--- config.mk ---
export PLATFORM = ihp-sg13g2
export DESIGN_NAME = shake_squeeze_buffer
export DESIGN_NICKNAME = d
export VERILOG_FILES = /design/src/rtl/shake_squeeze_buffer.sv
export SDC_FILE = /design/constraint.sdc
export NUM_CORES = 2
export LEC_CHECK = 0
export BUFFER_PORTS_ARGS = -buffer_cell sg13g2_buf_1
export CORE_UTILIZATION = 48
export DETAILED_ROUTE_END_ITERATION = 8
export PLACE_DENSITY = 0.76
export SETUP_SLACK_MARGIN = 0.4
export SLEW_MARGIN = 20
export SYNTH_ARGS = -nofsm -noshare
export SYNTH_HDL_FRONTEND = slang
export SYNTH_SLANG_ARGS = --single-unit
export TNS_END_PERCENT = 1
--- constraint.sdc ---
create_clock -name clk -period 29.1 [get_ports clk]
set_clock_uncertainty 0.05 [all_clocks]
set_input_delay 2.91 -clock clk [delete_from_list [all_inputs] [get_ports clk]]
set_output_delay 2.91 -clock clk [all_outputs]
set_load 0.005 [all_outputs]
--- src/rtl/shake_squeeze_buffer.sv ---
// shake_squeeze_buffer
// Captures one squeezed rate block and streams it out as DOUT_W-bit words.
// Tracks the requested output length, zero-masks the unused tail of the final
// word and asks the control FSM for another permutation when more output is owed.
module shake_squeeze_buffer #(
    parameter int         RATE_W            = 1344,
    parameter int         DOUT_W            = 64,
    parameter logic [1:0] SHAKE128_MODE_VEC = 2'b01,
    parameter logic [1:0] SHAKE256_MODE_VEC = 2'b10
) (
    input  logic              clk,
    input  logic              rst,
    input  logic              blk_valid,
    output logic              blk_ready,
    input  logic              blk_first,
    input  logic [RATE_W-1:0] rate_block,
    input  logic [1:0]        operation_mode,
    input  logic [31:0]       output_size,
    output logic              dout_valid,
    input  logic              dout_ready,
    output logic [DOUT_W-1:0] dout,
    output logic              dout_last,
    output logic              squeeze_more,
    output logic              request_done,
    output logic              mode_err
);

    // Word-count arithmetic: a 32-bit bit length rounded up to whole words
    // needs 33 - log2(DOUT_W) bits, so the count can never overflow.
    localparam int OFF_W = $clog2(DOUT_W);
    localparam int WL_W  = 33 - OFF_W;
    localparam int NW128 = RATE_W / DOUT_W;
    localparam int NW256 = 1088 / DOUT_W;
    localparam int IDX_W = $clog2(NW128 + 1);

    localparam logic [IDX_W-1:0] NW128_LAST = IDX_W'(NW128 - 1);
    localparam logic [IDX_W-1:0] NW256_LAST = IDX_W'(NW256 - 1);

    typedef enum logic {
        IDLE,
        DRAIN
    } state_t;

    state_t            state_q, state_d;
    logic [RATE_W-1:0] blockBuf_q, blockBuf_d;
    logic [IDX_W-1:0]  wordIdx_q, wordIdx_d;
    logic [WL_W-1:0]   wordsLeft_q, wordsLeft_d;
    logic [OFF_W-1:0]  tailBits_q, tailBits_d;
    logic [1:0]        modeReg_q, modeReg_d;
    logic              requestDone_q, requestDone_d;
    logic              squeezeMore_q, squeezeMore_d;
    logic              modeErr_q, modeErr_d;

    logic              blkAccept;
    logic [1:0]        effMode;
    logic              effModeValid;
    logic [32:0]       sizeRounded;
    logic [WL_W-1:0]   wordsFromSize;
    logic [WL_W-1:0]   wordsLeftNew;
    logic [IDX_W-1:0]  lastIdx;
    logic              lastWord;
    int                wordOffset;
    logic [DOUT_W-1:0] rawWord;
    logic [DOUT_W-1:0] tailMask;

    assign blkAccept     = blk_valid & (state_q == IDLE);
    assign effMode       = blk_first ? operation_mode : modeReg_q;
    assign effModeValid  = (effMode == SHAKE128_MODE_VEC) || (effMode == SHAKE256_MODE_VEC);
    assign sizeRounded   = {1'b0, output_size} + 33'(DOUT_W - 1);
    assign wordsFromSize = sizeRounded[32:OFF_W];
    assign wordsLeftNew  = blk_first ? wordsFromSize : wordsLeft_q;
    assign lastIdx       = (modeReg_q == SHAKE256_MODE_VEC) ? NW256_LAST : NW128_LAST;
    assign lastWord      = (wordsLeft_q == WL_W'(1));

    // State and datapath registers; reset clears everything, dropping any partial request.
    always_ff @(posedge clk or posedge rst) begin
        if (rst) begin
            state_q       <= IDLE;
            blockBuf_q    <= '0;
            wordIdx_q     <= '0;
            wordsLeft_q   <= '0;
            tailBits_q    <= '0;
            modeReg_q     <= '0;
            requestDone_q <= 1'b0;
            squeezeMore_q <= 1'b0;
            modeErr_q     <= 1'b0;
        end else begin
            state_q       <= state_d;
            blockBuf_q    <= blockBuf_d;
            wordIdx_q     <= wordIdx_d;
            wordsLeft_q   <= wordsLeft_d;
            tailBits_q    <= tailBits_d;
            modeReg_q     <= modeReg_d;
            requestDone_q <= requestDone_d;
            squeezeMore_q <= squeezeMore_d;
            modeErr_q     <= modeErr_d;
        end
    end

    // Next-state logic: block capture in IDLE, one word per handshake in DRAIN.
    always_comb begin
        state_d       = state_q;
        blockBuf_d    = blockBuf_q;
        wordIdx_d     = wordIdx_q;
        wordsLeft_d   = wordsLeft_q;
        tailBits_d    = tailBits_q;
        modeReg_d     = modeReg_q;
        requestDone_d = 1'b0;
        modeErr_d     = modeErr_q;

        case (state_q)
            IDLE: begin
                if (blkAccept) begin
                    blockBuf_d = rate_block;
                    if (blk_first) begin
                        modeReg_d   = operation_mode;
                        tailBits_d  = output_size[OFF_W-1:0];
                        wordsLeft_d = wordsFromSize;
                    end
                    if (!effModeValid) begin
                        modeErr_d   = 1'b1;
                        wordsLeft_d = '0;
                    end else if (wordsLeftNew == '0) begin
                        requestDone_d = 1'b1;
                    end else begin
                        state_d   = DRAIN;
                        wordIdx_d = '0;
                    end
                end
            end
            DRAIN: begin
                if (dout_ready) begin
                    wordIdx_d = wordIdx_q + IDX_W'(1);
                    if (wordsLeft_q != '0) begin
                        wordsLeft_d = wordsLeft_q - WL_W'(1);
                    end
                    if (lastWord) begin
                        state_d       = IDLE;
                        requestDone_d = 1'b1;
                    end else if (wordIdx_q == lastIdx) begin
                        state_d = IDLE;
                    end
                end
            end
            default: state_d = IDLE;
        endcase

        squeezeMore_d = (state_d == IDLE) && (wordsLeft_d != '0);
    end

    // Output decode: word select from the captured block with tail masking on the final word.
    always_comb begin
        wordOffset = int'(wordIdx_q) * DOUT_W;
        rawWord    = blockBuf_q[wordOffset +: DOUT_W];
        tailMask   = ~({DOUT_W{1'b1}} << tailBits_q);
        if (lastWord && (tailBits_q != '0)) begin
            rawWord = rawWord & tailMask;
        end
        blk_ready    = (state_q == IDLE);
        dout_valid   = (state_q == DRAIN);
        dout_last    = (state_q == DRAIN) && lastWord;
        dout         = (state_q == DRAIN) ? rawWord : '0;
        squeeze_more = squeezeMore_q;
        request_done = requestDone_q;
        mode_err     = modeErr_q;
    end

endmodule

==> flow_summary.yaml <==
routing:
  vias: 45500
  routed_via_density: 7.20
  post_drt_wl_per_cell_um: 55.5
  drt_iter0_drc: 3324
  first_pass_iters: 5
  drc: 0
  antenna_left: 0
  routed_wl_mm: 351
floorplan:
  core-area_um2: 246000
  start_util_pct: 48.2
  n_tap_cell: 0
  io-pin-count: 1453
  row_count: 131
  die_w_um: 532
  die_y_um: 532
  die-area_um2: 283000
grt:
  grt_max_degree: 17
  grt_overflow_total: 0
  grt_util_all_layers_pct: 15.3
  grt_pass1_wl_mm: 468
  antenna_found_initial: 55
  grt_pass1_vias: 49000
clock_network:
  clkLatencyLatePin_ns: 0.42
  cts_root_buffer: "buf_16"
  cts_tree: "built"
  clk_pin_slew_ns: 0.03
  htreeDepth: 5
  cts_setup_buffers: 0
  clock-sinks: 1388
  max-clock-path-buffers: 4
  cts-resized-gates: 0
  cts_hold_buf: 0
  cts_inserted_buffers: 223
setup_path:
  cp_common_cell: "buf_1"
  r2r_cells: 17
  reg2reg_from: "dout_valid$_DFF_PP0_"
  slowest_delay_ns: 0.32
  start_kind: "flop"
  critPathTopFamily: "buffers and inverters"
  crit_type: "reg -> out"
  worst-path-max-fanout: 8
  path_buf_inv: 10
  rrSetupSlack_ns: 25.06
  cp_slowest_cell: "buf_1"
  crit_chain: "buf_1 -> buf_1 -> buf_1 -> buf_1 -> buf_1 -> buf_1 -> buf_1 -> buf_1 -> buf_1 -> mux4_1 -> mux4_1 -> nand2b_1 -> a22oi_1 -> buf_1"
  cp.arrival_ns: 4.16
  endpoint_kind: "primary output"
  worstReg2RegEnd: "blockBuf_q[925]$_DFFE_PP0P_"
  worstPathRequired_ns: 26.14
yosys:
  netlist_instances: 4372
  synth_nets: 5755
  syn_avg_cell_area_um2: 27.1
  synth_seq_area_share_pct: 57.4
  synth_top_area_share_pct: 57.4
  synth_cell_types: 34
  synth_top_area_cell: "dfrbpq_1"
  synth_area_um2: 119000
  ys_top_cells_by_area: "dfrbpq_1 (57%), mux2_1 (21%), mux4_1 (12%)"
  yosysMostFrequentCell: "dfrbpq_1"
  netlist_top_cells_count: "dfrbpq_1 (1388), mux2_1 (1385), mux4_1 (367)"
  synth-seq-cells: 1388
  yosys_warnings: 1
  synthFlopType: "dfrbpq_1"
timing:
  relSlewSlack_pct: 79.7
  hold_viol: 0
  fin_hold_ws_ns: 0.231
  fin_crit_ns: 7.12
  slew_violations: 0
  max_freq_ghz: 0.140
  drv_fanout: 1
  setup_viol: 0
  worst_slew_pin_slew_ns: 0.510
  setup_tns_ns: 0
  timing.final.ws_setup_ns: 21.98
  fin_crit_sh_pct: 24.5
  rsz0062_at_grt: "no"
status:
  outcome: "complete, but fails checks"
  violations: "fanout limit"
power:
  p_total_uw: 8570
  p_leak_uw: 7.70
  peakVddDrop_mv: 1.24
  p_per_area_nw_per_um2: 60.7
placement:
  pre_cts_ws_ns: 22.40
  numPortBuffers: 1452
  gp_congestion: 0.678
  dp_hpwl_mm: 298
flow_run:
  cap_violations: 0
min_path:
  hp-start: "mode_err$_DFFE_PP0P_"
  whs_path_depth: 1
  min_path_type: "reg -> reg"
  hold_end: "mode_err$_DFFE_PP0P_"
layout:
  nets: 7677
  fin_util_pct: 57.5
  syn_to_final_growth_pct: 19.2
  drive_gt1_share_pct: 4.00
## where the power goes
group	switching [uW]	internal, uW
combinational	1080	1400
clock	596	1190
sequential	393	3910
## worst max path at each step
stage                        startpoint                           to  slack [ns]  cells after the start
2_1_floorplan                       rst    blockBuf_q[0]$_DFFE_PP0P_        2.72                      1
3_3_place_gp   wordIdx_q[2]$_DFFE_PP0P_                     dout[46]       22.47                     14
3_5_place_dp                  blk_valid  blockBuf_q[925]$_DFFE_PP0P_       22.40                     17
4_1_cts        wordIdx_q[2]$_DFFE_PP0P_                     dout[46]       21.80                     14
5_1_grt        wordIdx_q[2]$_DFFE_PP0P_                     dout[46]       21.43                     14
6_report       wordIdx_q[2]$_DFFE_PP0P_                     dout[46]       21.98                     14
## per-layer routing
metal / up-vias / GRT usage, % / routed length [um]
Metal2: 22100 / 30.5 / 148000
Metal4: 179 / 0.585 / 12500
Metal3: 1480 / 29.8 / 188000
Metal1: 21700 / - / -
Metal5: - / 0.237 / 2050
## final cells by class
class,count,area (um2)
sequential,1388,68000
clock inverter,1,10.9
antenna,8,43.5
fill,11600,105000
clock buffer,237,10800
multi-input combinational,2546,47000
inverter,30,163
timing repair buffer,2105,15300
## cells by family after synthesis
logic type | synth area share [%]
xor+xnor | 0.269
simple gates | 3.13
buf+inv | 2.99
compound gates | 3.23
flops | 57.4
mux | 33.0
## state kept, by name (all words and copies together) (netlist names)
register	cells
blockBuf_q	1344
dout_valid	1
modeReg_q	2
mode_err	1
request_done	1
squeeze_more	1
tailBits_q	6
wordIdx_q	5
wordsLeft_q	27
## metrics by stage
stage	instance area, um2	std cells
4_1_cts	141000	6307
5_1_grt	141000	6314
3_3_place_gp	130000	6069
2_1_floorplan	119000	4372
3_5_place_dp	130000	6069
6_report	141000	6315
## cell usage in the layout, fill, tap and decap left out, drive strengths merged
cell	n
buf	2342
antennanp	8
a21oi	59
a21o	73
nor3	31
inv	31
nand2b	86
nand2	85
or4	5
xnor2	11
or3	5
a221oi	15
mux2	1385
nor4	19
nand3	25
nor2b	10
nand3b	3
or2	13
dfrbpq	1388
mux4	367
nor2	59
and3	7
a22oi	79
and2	30
o21ai	142
and4	6
xor2	11
nand4	20
Power figures use the tool's default switching activity.
